`config.mk`:
```
export PLATFORM = asap7
export DESIGN_NAME = baud_tick_gen
export DESIGN_NICKNAME = d
export VERILOG_FILES = /design/src/rtl/uart_pkg.sv /design/src/rtl/uart_prescaler.sv /design/src/rtl/baud_tick_gen.sv
export SDC_FILE = /design/constraint.sdc
export NUM_CORES = 1
export LEC_CHECK = 0
export BUFFER_PORTS_ARGS = -buffer_cell BUFx2_ASAP7_75t_R
export CAP_MARGIN = 20
export CORE_MARGIN = 1
export CORE_UTILIZATION = 25
export CORNER = TC
export DETAILED_ROUTE_END_ITERATION = 12
export PLACE_DENSITY_LB_ADDON = 0.25
export SETUP_SLACK_MARGIN = 20.0
export SLEW_MARGIN = 20
export SYNTH_ARGS = -nofsm -noshare
export SYNTH_HDL_FRONTEND = slang
export SYNTH_HIERARCHICAL = 1
export SYNTH_MINIMUM_KEEP_SIZE = 0
export SYNTH_SLANG_ARGS = --single-unit
```
`constraint.sdc`:
```
# times in ps, capacitances in fF
create_clock -name clk -period 1005 [get_ports clk]
set_input_delay 201 -clock clk [delete_from_list [all_inputs] [get_ports clk]]
set_output_delay 201 -clock clk [all_outputs]
set_load 2 [all_outputs]
```
`src/rtl/uart_pkg.sv`:
```
`default_nettype none
// ============================================================================
// Module   : uart_pkg
// Brief    : Shared defaults and width helpers for the UART baud-tick path.
// Revision : 1.0 - initial release
// ============================================================================
package uart_pkg;

    localparam int UART_DIV_W     = 16;
    localparam int UART_OSR       = 16;
    localparam int UART_RESET_DIV = 54;

    // Oversample counter width; OSR is at least 2, so this is never zero.
    function automatic int uart_ocnt_w(input int osr);
        return (osr < 2) ? 1 : $clog2(osr);
    endfunction

    localparam int UART_OCNT_W = uart_ocnt_w(UART_OSR);

endpackage
`default_nettype wire

```
`src/rtl/uart_prescaler.sv`:
```
`default_nettype none
// ============================================================================
// Module   : uart_prescaler
// Brief    : Loadable clock prescaler; emits a raw one-cycle wrap strobe.
// Revision : 1.0 - initial release
// ============================================================================
module uart_prescaler
    import uart_pkg::*;
#(
    parameter int DIV_W     = UART_DIV_W,
    parameter int RESET_DIV = UART_RESET_DIV
) (
    input  logic             clk,
    input  logic             reset,
    input  logic             en_i,
    input  logic             clear_i,
    input  logic             div_load_i,
    input  logic [DIV_W-1:0] div_in_i,
    output logic [DIV_W-1:0] div_q_o,
    output logic             wrap_o
);

    logic [DIV_W-1:0] pcnt_q;
    logic [DIV_W-1:0] pcnt_d;
    logic [DIV_W-1:0] div_q;
    logic [DIV_W-1:0] div_d;
    logic [DIV_W-1:0] w_last;
    logic             w_wrap;

    // A divisor of 0 behaves like 1: wrap on every enabled cycle.
    assign w_last = (div_q <= DIV_W'(1)) ? '0 : (div_q - DIV_W'(1));

    always_comb begin
        pcnt_d = pcnt_q;
        div_d  = div_q;
        w_wrap = 1'b0;
        if (div_load_i) begin
            div_d = div_in_i;
        end
        if (clear_i) begin
            pcnt_d = '0;
        end else if (en_i) begin
            if (pcnt_q == w_last) begin
                pcnt_d = '0;
                w_wrap = 1'b1;
            end else begin
                pcnt_d = pcnt_q + DIV_W'(1);
            end
        end
    end

    always_ff @(posedge clk) begin
        if (reset) begin
            pcnt_q <= '0;
            div_q  <= DIV_W'(RESET_DIV);
        end else begin
            pcnt_q <= pcnt_d;
            div_q  <= div_d;
        end
    end

    assign div_q_o = div_q;
    assign wrap_o  = w_wrap;

endmodule
`default_nettype wire

```
`src/rtl/baud_tick_gen.sv`:
```
`default_nettype none
// ============================================================================
// Module   : baud_tick_gen
// Brief    : Programmable UART baud-tick generator with half-bit alignment.
// Revision : 1.0 - initial release
// ============================================================================
module baud_tick_gen
    import uart_pkg::*;
#(
    parameter int DIV_W     = UART_DIV_W,
    parameter int OSR       = UART_OSR,
    parameter int RESET_DIV = UART_RESET_DIV
) (
    input  logic             clk,
    input  logic             reset,
    input  logic             en_i,
    input  logic [DIV_W-1:0] div_in_i,
    input  logic             div_load_i,
    input  logic             align_i,
    output logic             os_tick_o,
    output logic             bit_tick_o,
    output logic             half_phase_o,
    output logic [DIV_W-1:0] div_q_o
);

    localparam int              OCNT_W      = uart_ocnt_w(OSR);
    localparam logic [OCNT_W-1:0] c_FULL_TERM = OCNT_W'(OSR - 1);
    localparam logic [OCNT_W-1:0] c_HALF_TERM = OCNT_W'(OSR / 2 - 1);

    logic              w_clear;
    logic              w_wrap;
    logic [OCNT_W-1:0] w_term;

    logic [OCNT_W-1:0] ocnt_q;
    logic [OCNT_W-1:0] ocnt_d;
    logic              half_q;
    logic              half_d;
    logic              os_tick_q;
    logic              os_tick_d;
    logic              bit_tick_q;
    logic              bit_tick_d;

    assign w_clear = div_load_i | align_i;

    uart_prescaler #(
        .DIV_W     (DIV_W),
        .RESET_DIV (RESET_DIV)
    ) u_prescaler (
        .clk        (clk),
        .reset      (reset),
        .en_i       (en_i),
        .clear_i    (w_clear),
        .div_load_i (div_load_i),
        .div_in_i   (div_in_i),
        .div_q_o    (div_q_o),
        .wrap_o     (w_wrap)
    );

    assign w_term = half_q ? c_HALF_TERM : c_FULL_TERM;

    // Strobes win over counting; the prescaler already suppresses its wrap then.
    always_comb begin
        ocnt_d     = ocnt_q;
        half_d     = half_q;
        os_tick_d  = 1'b0;
        bit_tick_d = 1'b0;
        if (w_clear) begin
            ocnt_d = '0;
            if (align_i) begin
                half_d = 1'b1;
            end
        end else if (en_i && w_wrap) begin
            os_tick_d = 1'b1;
            if (ocnt_q == w_term) begin
                ocnt_d     = '0;
                bit_tick_d = 1'b1;
                half_d     = 1'b0;
            end else begin
                ocnt_d = ocnt_q + OCNT_W'(1);
            end
        end
    end

    always_ff @(posedge clk) begin
        if (reset) begin
            ocnt_q     <= '0;
            half_q     <= 1'b1;
            os_tick_q  <= 1'b0;
            bit_tick_q <= 1'b0;
        end else begin
            ocnt_q     <= ocnt_d;
            half_q     <= half_d;
            os_tick_q  <= os_tick_d;
            bit_tick_q <= bit_tick_d;
        end
    end

    assign os_tick_o    = os_tick_q;
    assign bit_tick_o   = bit_tick_q;
    assign half_phase_o = half_q;

endmodule
`default_nettype wire

```
==> results.md, run 1 <==
- Entering global routing, the biggest net connects 33 pins.
- In this run, CTS created clock tree buffers numbering 5.
- For this run, design rule violations remaining after detail routing come to 0.
- A synthesized cell averages 0.125 um^2.
- CTS saw 39 sinks.
- Setup repair after global routing left no endpoint under its margin.
- The Yosys step of the flow raised 33 warnings.
- The critical path class is register to register.
- The commonest register cell after synthesis is DFFHQNx1.
- The top-area cell type share of the netlist area is 27.8%.
- The worst clock skew on the final layout is 3.65 ps.
- The cell count after synthesis came out at 326.
- The total overflow left after global routing is 0.
- The global-route wire length before repair is 1.33 mm.
- Clock-pin slew was measured on the worst setup and hold paths at 23 ps.
- The number of filler cells placed in the layout is 779.
- The netlist uses 41 different library cells.
- The headroom to the max-slew limit is 47.0%.
- In this run the worst path has a maximum fanout of 19.
- In this run the vertical extent of the chip is 14.8 um.
- The depth of the CTS H-tree is 2.
- The final layout contains routed wiring with a total length of 824 um.
- The post-route netlist has 38.1% of its cells at a drive strength greater than 1.
- The die covers 218 um^2.
- For the finished layout, the period the worst path requires is 559 ps.
- Post-CTS timing repair inserted 0 buffers for setup.
- The ratio of total power to cell area is 2070 mW/mm^2.
- STA puts the critical path data required time at 1057 ps.
- The combinational fraction of design power is 21.4%.
- Once the floorplan was initialized, standard cells occupied 25.3% of the core.
- The area of the mapped netlist is 40.8 um^2.
- The worst setup path is launched from a register.
- After clock tree synthesis, the repair step resized 0 gates.
- The total of max-cap violations is 0.
- The detail route stage leaves a number of antenna-violating nets equal to 0.
- The overall track demand over capacity in global routing is 4.77%.
- The tightest hold path in the finished design has a slack of 59.5 ps.
- Using the TritonRoute via totals, the vias-per-cell ratio works out to 6.40.
- The count of input and output buffers is 39.
- The internal portion of the total power is 0.0000673 W.
- The share of flip-flops with an asynchronous set or reset is 0%.
- Ranked by total cell area, the synthesized netlist is headed by DFFHQNx1, XNOR2x2, NAND2x1.
- The most instantiated library cell after synthesis is DFFHQNx1.
- The total power is 0.0000939 W.
- For the worst-skew pair, the clock arrives at the later sink with an insertion delay of 57 ps.
- IR analysis of the VDD net gives a maximum drop of 0.417 mV.
- At the worst endpoint, the arrival time is 612 ps.
- The buffer levels on the longest clock path is 2.
- The detailed router put a total of 365 um of wire on M2.
- The kind of capture point of the worst setup path is a register.
- In this run the static leakage power is 37.7 nW.
- The HPWL after detailed placement is 652 um.
- For the pin with the worst max-slew slack, the measured transition is 170 ps.
- TritonCTS built the clock tree.
- The number of global-route vias before repair is 2717.
- The row count is 47.
- Summed over all instances, the cell type with the most area after synthesis is DFFHQNx1.
- The final cycle utilization of the critical path is 55.7%.
- Summed over all nets, wire length on M3 after detailed routing comes to 387 um.
- The max-slew violation count is 0.
- Measured along the x axis, the die boundary spans 14.8 um.
- The final antenna diode count is 0.
- Derived from the worst setup path, the maximum achievable clock frequency is 1.79 GHz.
- The routed wire length per instance is 1.84 um.
- Sequential cells were found to cover 27.8% of the synthesized design area.
- The detailed router finished its first iteration with 42 violations.
- For this design the top-level I/O count stands at 40.
- Compared with the post-synthesis result, the final layout area differs by 11.0%.
- The flow ran to the end, and the final reports show no timing, DRC or antenna violations.
- Summed over all nets, the switching power comes to 0.0000266 W.
- Of the total power, registers draw 52.7%.
- The core region is 162 um^2.
- Detailed routing placed a total of 57 um of wire on M4.
- The fraction of power spent switching nets is 28.3%.
- The post-synth net total is 347.
- The total negative slack is 0 ps.
- The routed via count is 2868.
- The number of setup violations in the final report is 0.
- The commonest cells after synthesis are DFFHQNx1, INVx1, NAND2x1.
- The portion of total power attributed to the clock network is 25.9%.
- The cell sitting at the root of the clock tree is a BUFx4.
- The first detailed-routing pass ran for 2 iterations.
- The final hold violation count was 0.
- The class of the most critical hold timing path is register to register.
- The synthesized design contains 39 register bits.
- The hold buffer count at CTS is 0.
- At the end of routability-driven placement, the weighted congestion stood at 0.565.
- The number of nets in the layout is 376.
stage by stage:
step / setup slack (ps) / util [%] / area, um^2 / instances
after floorplan: 481 / - / 40.8 / 326
after global placement: 438 / 27.5 / 44.4 / 440
after detailed placement: 435 / 27.5 / 44.4 / 440
after CTS: 445 / 27.8 / 45.0 / 446
after global routing: 424 / 28.0 / 45.3 / 448
final: 446 / 28.0 / 45.3 / 448
cells by family after synthesis:
group / synth area share (%)
simple gates: 33.9
flops: 27.8
buf+inv: 9.07
compound gates: 18.6
xor+xnor: 10.6
layout make-up:
cell class              instances  area [um^2]  share of cell area [%]
clock buffers                   6        0.583                    1.29
inverters                      39         1.72                    3.80
multi-input cells             229         25.8                    56.9
flip-flops and latches         39         11.4                    25.1
well taps                      94         2.74                    6.05
repair buffers                 41         3.13                    6.92
path summary, 6_finish.rpt:
check / startpoint / endpoint / slack, ps / cells after the start
worst max-delay path: u_prescaler/div_q_o[2] / u_prescaler/pcnt_q[14] / 446 / 7
worst min-delay path: half_phase_o / half_phase_o / 60 / 1
worst min register to register: half_phase_o / half_phase_o / 60 / 1
worst max register to register: u_prescaler/div_q_o[2] / u_prescaler/pcnt_q[14] / 446 / 7
power groups by stage:
stage               Sequential [W]  Clock (W)  Combinational (W)
global placement         0.0000514          0          0.0000199
detailed placement       0.0000515          0          0.0000200
global route             0.0000497  0.0000263          0.0000212
CTS                      0.0000496  0.0000249          0.0000200
finish                   0.0000495  0.0000243          0.0000201
floorplan                0.0000503          0          0.0000166
worst max-delay path, stage by stage, from the launching register on:
cell      delay (ps)
DFFHQNx1          77
AND4x1           100
AND4x1           120
NOR3x1            47
OR4x1             41
OR5x1             45
OR5x2             81
AND4x2            31
cells in the final DEF, fill, tap and decap left out, types with 9 or more instances in the layout:
cell	count
OA211x2	12
OR2x2	12
INVx1	38
NOR2x1	12
AND3x1	9
DFFHQNx1	39
XNOR2x2	22
AO21x1	9
OAI21x1	14
AND4x1	19
BUFx2	40
NAND2x1	35
flip-flops by register name, indices dropped and copies added (netlist names):
signal               cells
half_phase_o             1
bit_tick_o               1
u_prescaler/div_q_o     16
os_tick_o                1
ocnt_q                   4
u_prescaler/pcnt_q      16
layer usage:
| layer | vias up | global-route usage (%) | part of all wire [%] |
|---|---|---|---|
| M1 | 1200 | - | - |
| M2 | 1550 | 11.1 | 44 |
| M3 | 99 | 9.13 | 47 |
| M4 | 19 | 1.94 | 6.9 |
| M5 | 0 | 1.04 | 1.6 |
| M6 | 0 | 0 | 0 |
| M7 | - | 0 | 0 |
Note: power is estimated with default switching activity, not from simulation.
==> inputs of run 2 (changes only) <==
==> constraint.sdc (replaced) <==
# times in ps, capacitances in fF
create_clock -name clk -period 480 [get_ports clk]
set_input_delay 96 -clock clk [delete_from_list [all_inputs] [get_ports clk]]
set_output_delay 96 -clock clk [all_outputs]
set_load 2 [all_outputs]
==> results.md, run 2 (same netlist as run 1, synthesis figures left out) <==
- The buffer levels on the longest clock path is 2 (unchanged).
- The class of the most critical hold timing path is register to register (unchanged).
- The routed via count is 2929 (was 2868).
- The shortest period the worst path allows is 444 ps (was 559 ps).
- The count of pins on the block boundary is 40 (unchanged).
- The type of origin of the critical path was a register (unchanged).
- The chip width is 14.8 um (unchanged).
- The half-perimeter wire length of the detailed placement result is 675 um (was 652 um).
- The max-slew violation count was 0 (unchanged).
- The die area is 218 um^2 (unchanged).
- The number of sinks driven by the clock tree is 39 (unchanged).
- The overall track demand over capacity in global routing came to 4.86% (was 4.77%).
- The final hold violation count is 0 (unchanged).
- The total negative slack is 0 ps (unchanged).
- Status: complete, no violations (unchanged).
- The TritonCTS clock tree was done (unchanged).
- The insertion delay of the later-clocked pin in the worst-skew pair is 58 ps (was 57 ps).
- The total length of routed wires is 827 um (was 824 um).
- The initial DRC count was 39 (was 42).
- The critical path class is register to register (unchanged).
- The starting density of the core is 25.3% (unchanged).
- The CTS clock-pin slew for the worst setup and hold paths was 23 ps (about the same).
- The detailed-route DRC error count is 0 (unchanged).
- The count of input and output buffers is 39 (unchanged).
- The residual antenna-violating net count after detailed routing was 0 (unchanged).
- The number of setup violations in the final report is 0 (unchanged).
- The count of instances resized after the clock tree is built is 0 (unchanged).
- The area overhead of the layout relative to synthesis is 15.8% (was 11.0%).
- The hold buffer count at CTS is 0 (unchanged).
- The slew at the pin closest to its max-slew limit was 118 ps (was 170 ps).
- The die height is 14.8 um (unchanged).
- The number of nets in the layout is 395 (was 376).
- The placeable core region is 162 um^2 (unchanged).
- The highest fanout seen on the critical path came to 8 (was 19).
- The buffers inserted during post-CTS setup optimization is 0 (unchanged).
- The detailed-router iteration count before antenna repair is 2 (unchanged).
- The global-route wire length before repair is 1.33 mm (about the same).
- The routed wire length per instance was 1.76 um (was 1.84 um).
- The TritonCTS buffer count is 5 (unchanged).
- The worst path required time is 534 ps (was 1057 ps).
- The upper clock frequency limit is 2.25 GHz (was 1.79 GHz).
- The kind of capture point of the worst setup path is a register (unchanged).
- The total of max-cap violations is 0 (unchanged).
- The number of global-route vias before repair is 2801 (was 2717).
- The critical path arrival came to 498 ps (was 612 ps).
- The depth of the CTS H-tree is 2 (unchanged).
- The leakage power total is 41.4 nW (was 37.7 nW).
- Commonest cells after routing, fill and taps aside: DFFHQNx1, BUFx2, INVx1 (was BUFx2, DFFHQNx1, INVx1).
- The global-route congestion overflow total is 0 (unchanged).
- The worst hold-check slack came to 60.7 ps (was 59.5 ps).
- The final cycle utilization of the critical path is 92.4% (was 55.7%).
- The pin count of the biggest net entering global routing is 33 (unchanged).
- The global placer's final weighted congestion is 0.552 (was 0.565).
- The worst clock skew on the final layout is 3.58 ps (was 3.65 ps).
- The final antenna diode count is 0 (unchanged).
- The largest vdd supply drop is 1.09 mV (was 0.417 mV).
- The ratio of total power to cell area was 4500 mW/mm^2 (was 2070 mW/mm^2).
- The proportion of layout cells with a drive suffix above 1 came to 41.6% (was 38.1%).
- The row count came to 47 (unchanged).
- The via density per instance was 6.25 (was 6.40).
- The headroom to the max-slew limit was 63.2% (was 47.0%).
- The CTS root buffer is BUFx4 (unchanged).
- Unrepaired setup endpoints after global routing: false (unchanged).
## run 2: cell types whose count changed in the layout (fill, tap and decap cells not counted), sizes merged
| cell | previous run | this run |
|---|---|---|
| BUF | 47 | 67 |
| INV | 39 | 40 |
## run 2: worst paths after layout
kind | from | endpoint | slack [ps] | depth (start not counted)
max | u_prescaler/div_q_o[2] | ocnt_q[3] | 36 | 10
min | half_phase_o | half_phase_o | 61 | 1
max reg2reg | u_prescaler/div_q_o[2] | ocnt_q[3] | 36 | 10
min reg2reg | half_phase_o | half_phase_o | 61 | 1
## run 2: final cells by class
class | count | area (um^2)
Multi-Input combinational cell | 229 | 25.8
Inverter | 39 | 1.72
Timing Repair Buffer | 60 | 4.74
Sequential cell | 39 | 11.4
Tap cell | 94 | 2.74
Clock inverter | 1 | 0.0729
Clock buffer | 7 | 0.831
Fill cell | 765 | 114
## run 2: stage by stage
step                      std cells  area (um^2)  util (%)  power, W  worst slack, ps
after global placement          461         46.4      28.7  0.000152             42.5
after floorplan                 326         40.9         -  0.000140             22.1
after detailed placement        461         46.4      28.7  0.000153             39.4
after CTS                       469         47.3      29.2  0.000215             36.0
after global routing            469         47.3      29.2  0.000220             23.5
final                           469         47.3      29.2  0.000213             36.5
## run 2: critical path, stage by stage, from the launching register on
cell      delay [ps]
DFFHQNx1          57
AND4x1            62
AND3x1            38
XNOR2x2           38
AO32x1            37
OAI22x1           17
AND5x1            42
AND5x1            48
NAND2x1           18
OR4x1             49
AO21x2            29
## run 2: per-layer routing
metal | GRT usage (%) | vias up | wire, um
M1 | - | 1240 | -
M2 | 11.4 | 1568 | 369
M3 | 8.93 | 98 | 380
M4 | 1.94 | 23 | 53
M5 | 1.50 | 0 | 24
M6 | 0 | 0 | 0
M7 | 0 | - | 0
## run 2: power breakdown
group	leakage, nW	switching (W)	internal [W]
clock	1.12	0.0000325	0.0000322
combinational	31.6	0.0000239	0.0000238
sequential	8.63	0.00000209	0.0000982
total	41.4	0.0000586	0.000154
==> inputs of run 3 (changes only) <==
--- a/config.mk
+++ b/config.mk
@@ -11,7 +11,6 @@
 export CORE_UTILIZATION = 25
 export CORNER = TC
 export DETAILED_ROUTE_END_ITERATION = 12
-export PLACE_DENSITY_LB_ADDON = 0.25
 export SETUP_SLACK_MARGIN = 20.0
 export SLEW_MARGIN = 20
 export SYNTH_ARGS = -nofsm -noshare
==> results.md, run 3 (same netlist as run 1, synthesis figures left out) <==
- Status: complete, no violations (unchanged).
- The critical path class is register to register (unchanged).
- The number of global-route vias before repair was 2795 (was 2801).
- The ratio of total power to cell area came to 4480 mW/mm^2 (was 4500 mW/mm^2).
- The hold buffer count at CTS is 0 (unchanged).
- The worst-case hold path end point is half_phase_o (unchanged).
- The via density per instance is 6.38 (was 6.25).
- The global-route congestion overflow total is 0 (unchanged).
- The TritonCTS buffer count was 5 (unchanged).
- The utilization of the core after routing is 29.0% (was 29.2%).
- The total length of routed wires came to 800 um (was 827 um).
- The die height is 14.8 um (unchanged).
- The combined flip-flop and latch cell area was 11.4 um^2 (unchanged).
- The routed length on M4 is 64 um (was 53 um).
- The type of origin of the critical path is a register (unchanged).
- The count of instances resized after the clock tree is built came to 0 (unchanged).
- The chip width is 14.8 um (unchanged).
- The initial DRC count is 58 (was 39).
- The total negative slack came to 0 ps (unchanged).
- The CTS root buffer is BUFx4 (unchanged).
- The residual antenna-violating net count after detailed routing is 0 (unchanged).
- The final antenna diode count is 0 (unchanged).
- The headroom to the max-slew limit was 64.3% (was 63.2%).
- The buffers inserted during post-CTS setup optimization is 0 (unchanged).
- The starting density of the core was 25.3% (unchanged).
- The number of filler cells placed in the layout came to 729 (was 765).
- The class of the most critical hold timing path is register to register (unchanged).
- The detailed-router iteration count before antenna repair is 4 (was 2).
- The pre-CTS setup slack is 31.1 ps (was 39.4 ps).
- The insertion delay of the later-clocked pin in the worst-skew pair is 57 ps (was 58 ps).
- The wire length on M3 is 378 um (was 380 um).
- The upper clock frequency limit was 2.27 GHz (was 2.25 GHz).
- The half-perimeter wire length of the detailed placement result came to 655 um (was 675 um).
- The final hold violation count is 0 (unchanged).
- The buffer levels on the longest clock path is 2 (unchanged).
- The M2 layer wirelength in the final routing came to 339 um (was 369 um).
- The highest fanout seen on the critical path is 7 (was 8).
- The number of setup violations in the final report was 0 (unchanged).
- The die area was 218 um^2 (unchanged).
- The hold path startpoint is half_phase_o (unchanged).
- The number of nets in the layout is 391 (was 395).
- The routed wire length per instance is 1.72 um (was 1.76 um).
- Unrepaired setup endpoints after global routing: false (unchanged).
- The final cycle utilization of the critical path is 91.6% (was 92.4%).
- The shortest period the worst path allows is 440 ps (was 444 ps).
- The end of the worst register-to-register path is ocnt_q[3] (unchanged).
- The depth of the worst register-to-register path was 11 (was 10).
- The placeable core region is 162 um^2 (unchanged).
- The kind of capture point of the worst setup path is a register (unchanged).
- The count of input and output buffers is 39 (unchanged).
- The number of cells on the worst hold path is 1 (unchanged).
- The slew at the pin closest to its max-slew limit was 114 ps (was 118 ps).
- The total of max-cap violations is 0 (unchanged).
- The largest vdd supply drop is 1.04 mV (was 1.09 mV).
- The row count is 47 (unchanged).
- The global-route wire length before repair came to 1.30 mm (was 1.33 mm).
- The pin count of the biggest net entering global routing was 33 (unchanged).
- The reg-to-reg setup timing slack is 40 ps (was 36 ps).
- The worst clock skew on the final layout is 3.33 ps (was 3.58 ps).
- The routed via count was 2962 (was 2929).
- Commonest cells after routing, fill and taps aside: DFFHQNx1, BUFx2, INVx1 (unchanged).
- The area overhead of the layout relative to synthesis was 14.8% (was 15.8%).
- The setup slack after layout came to 40.3 ps (was 36.5 ps).
- The startpoint of the worst-slack reg-to-reg timing path is u_prescaler/div_q_o[7] (was u_prescaler/div_q_o[2]).
- The leakage power total was 40.8 nW (was 41.4 nW).
- The max-slew violation count came to 0 (unchanged).
- The overall track demand over capacity in global routing came to 4.61% (was 4.86%).
- The proportion of layout cells with a drive suffix above 1 is 41.1% (was 41.6%).
- The TritonCTS clock tree is done (unchanged).
- The critical path arrival is 494 ps (was 498 ps).
- The multi-input combinational cell area was 25.8 um^2 (about the same).
- The worst path required time came to 534 ps (about the same).
- The depth of the CTS H-tree was 2 (unchanged).
- The number of sinks driven by the clock tree is 39 (unchanged).
- The detailed-route DRC error count was 0 (unchanged).
- The CTS clock-pin slew for the worst setup and hold paths is 23 ps (about the same).
- The global placer's final weighted congestion is 0.589 (was 0.552).
- The count of pins on the block boundary came to 40 (unchanged).
==> run 3: cell types whose count changed in the layout (fill, tap and decap cells not counted), sizes merged <==
cell and delta:
BUF -4, INV -1
==> run 3: layer usage <==
layer / share of wire (%) / GRT usage, % / vias up
M5: 2.3 / 1.04 / 0
M6: 0 / 0 / 0
M7: 0 / 0 / -
M4: 8.0 / 1.86 / 22
M1: - / - / 1231
M3: 47 / 8.86 / 128
M2: 42 / 10.6 / 1581
==> run 3: final cells by class <==
cell class | count | share of cell area [%]
flip-flops and latches | 39 | 24.3
inverters | 39 | 3.67
clock buffers | 7 | 1.77
repair buffers | 56 | 9.36
well taps | 94 | 5.85
multi-input cells | 229 | 55.1
==> run 3: critical path, stage by stage (launching register included) <==
cell	delay, ps
DFFHQNx1	76
AND4x1	44
BUFx3	32
NAND2x2	15
OR2x2	24
AO32x1	38
OAI22x1	18
AND5x1	42
AND5x1	48
NAND2x1	19
OR4x1	48
AO21x2	29
==> run 3: worst max path at each step <==
stage | to | from | cells past startpoint
2_1_floorplan | ocnt_q[3] | u_prescaler/div_q_o[2] | 12
3_3_place_gp | ocnt_q[3] | u_prescaler/div_q_o[2] | 11
3_5_place_dp | ocnt_q[3] | u_prescaler/div_q_o[4] | 11
4_1_cts | ocnt_q[3] | u_prescaler/div_q_o[4] | 11
5_1_grt | ocnt_q[3] | u_prescaler/div_q_o[7] | 10
6_report | ocnt_q[3] | u_prescaler/div_q_o[7] | 11
==> run 3: metrics by stage <==
stage                     power (W)  instances  hold WS (ps)  instance area [um^2]
after floorplan            0.000140        326          58.0                  40.9
after global placement     0.000151        457          59.8                  46.0
after detailed placement   0.000152        457          61.5                  46.0
after CTS                  0.000211        464          61.4                  46.9
after global routing       0.000216        464          63.7                  46.9
final                      0.000210        464          61.0                  46.9
==> run 3: power breakdown <==
| group | switching, W | total, W | leakage [nW] | internal, W |
|---|---|---|---|---|
| Combinational | 0.0000232 | 0.0000464 | 31.1 | 0.0000232 |
| Clock | 0.0000313 | 0.0000627 | 1.04 | 0.0000314 |
| Sequential | 0.00000271 | 0.000101 | 8.63 | 0.0000982 |
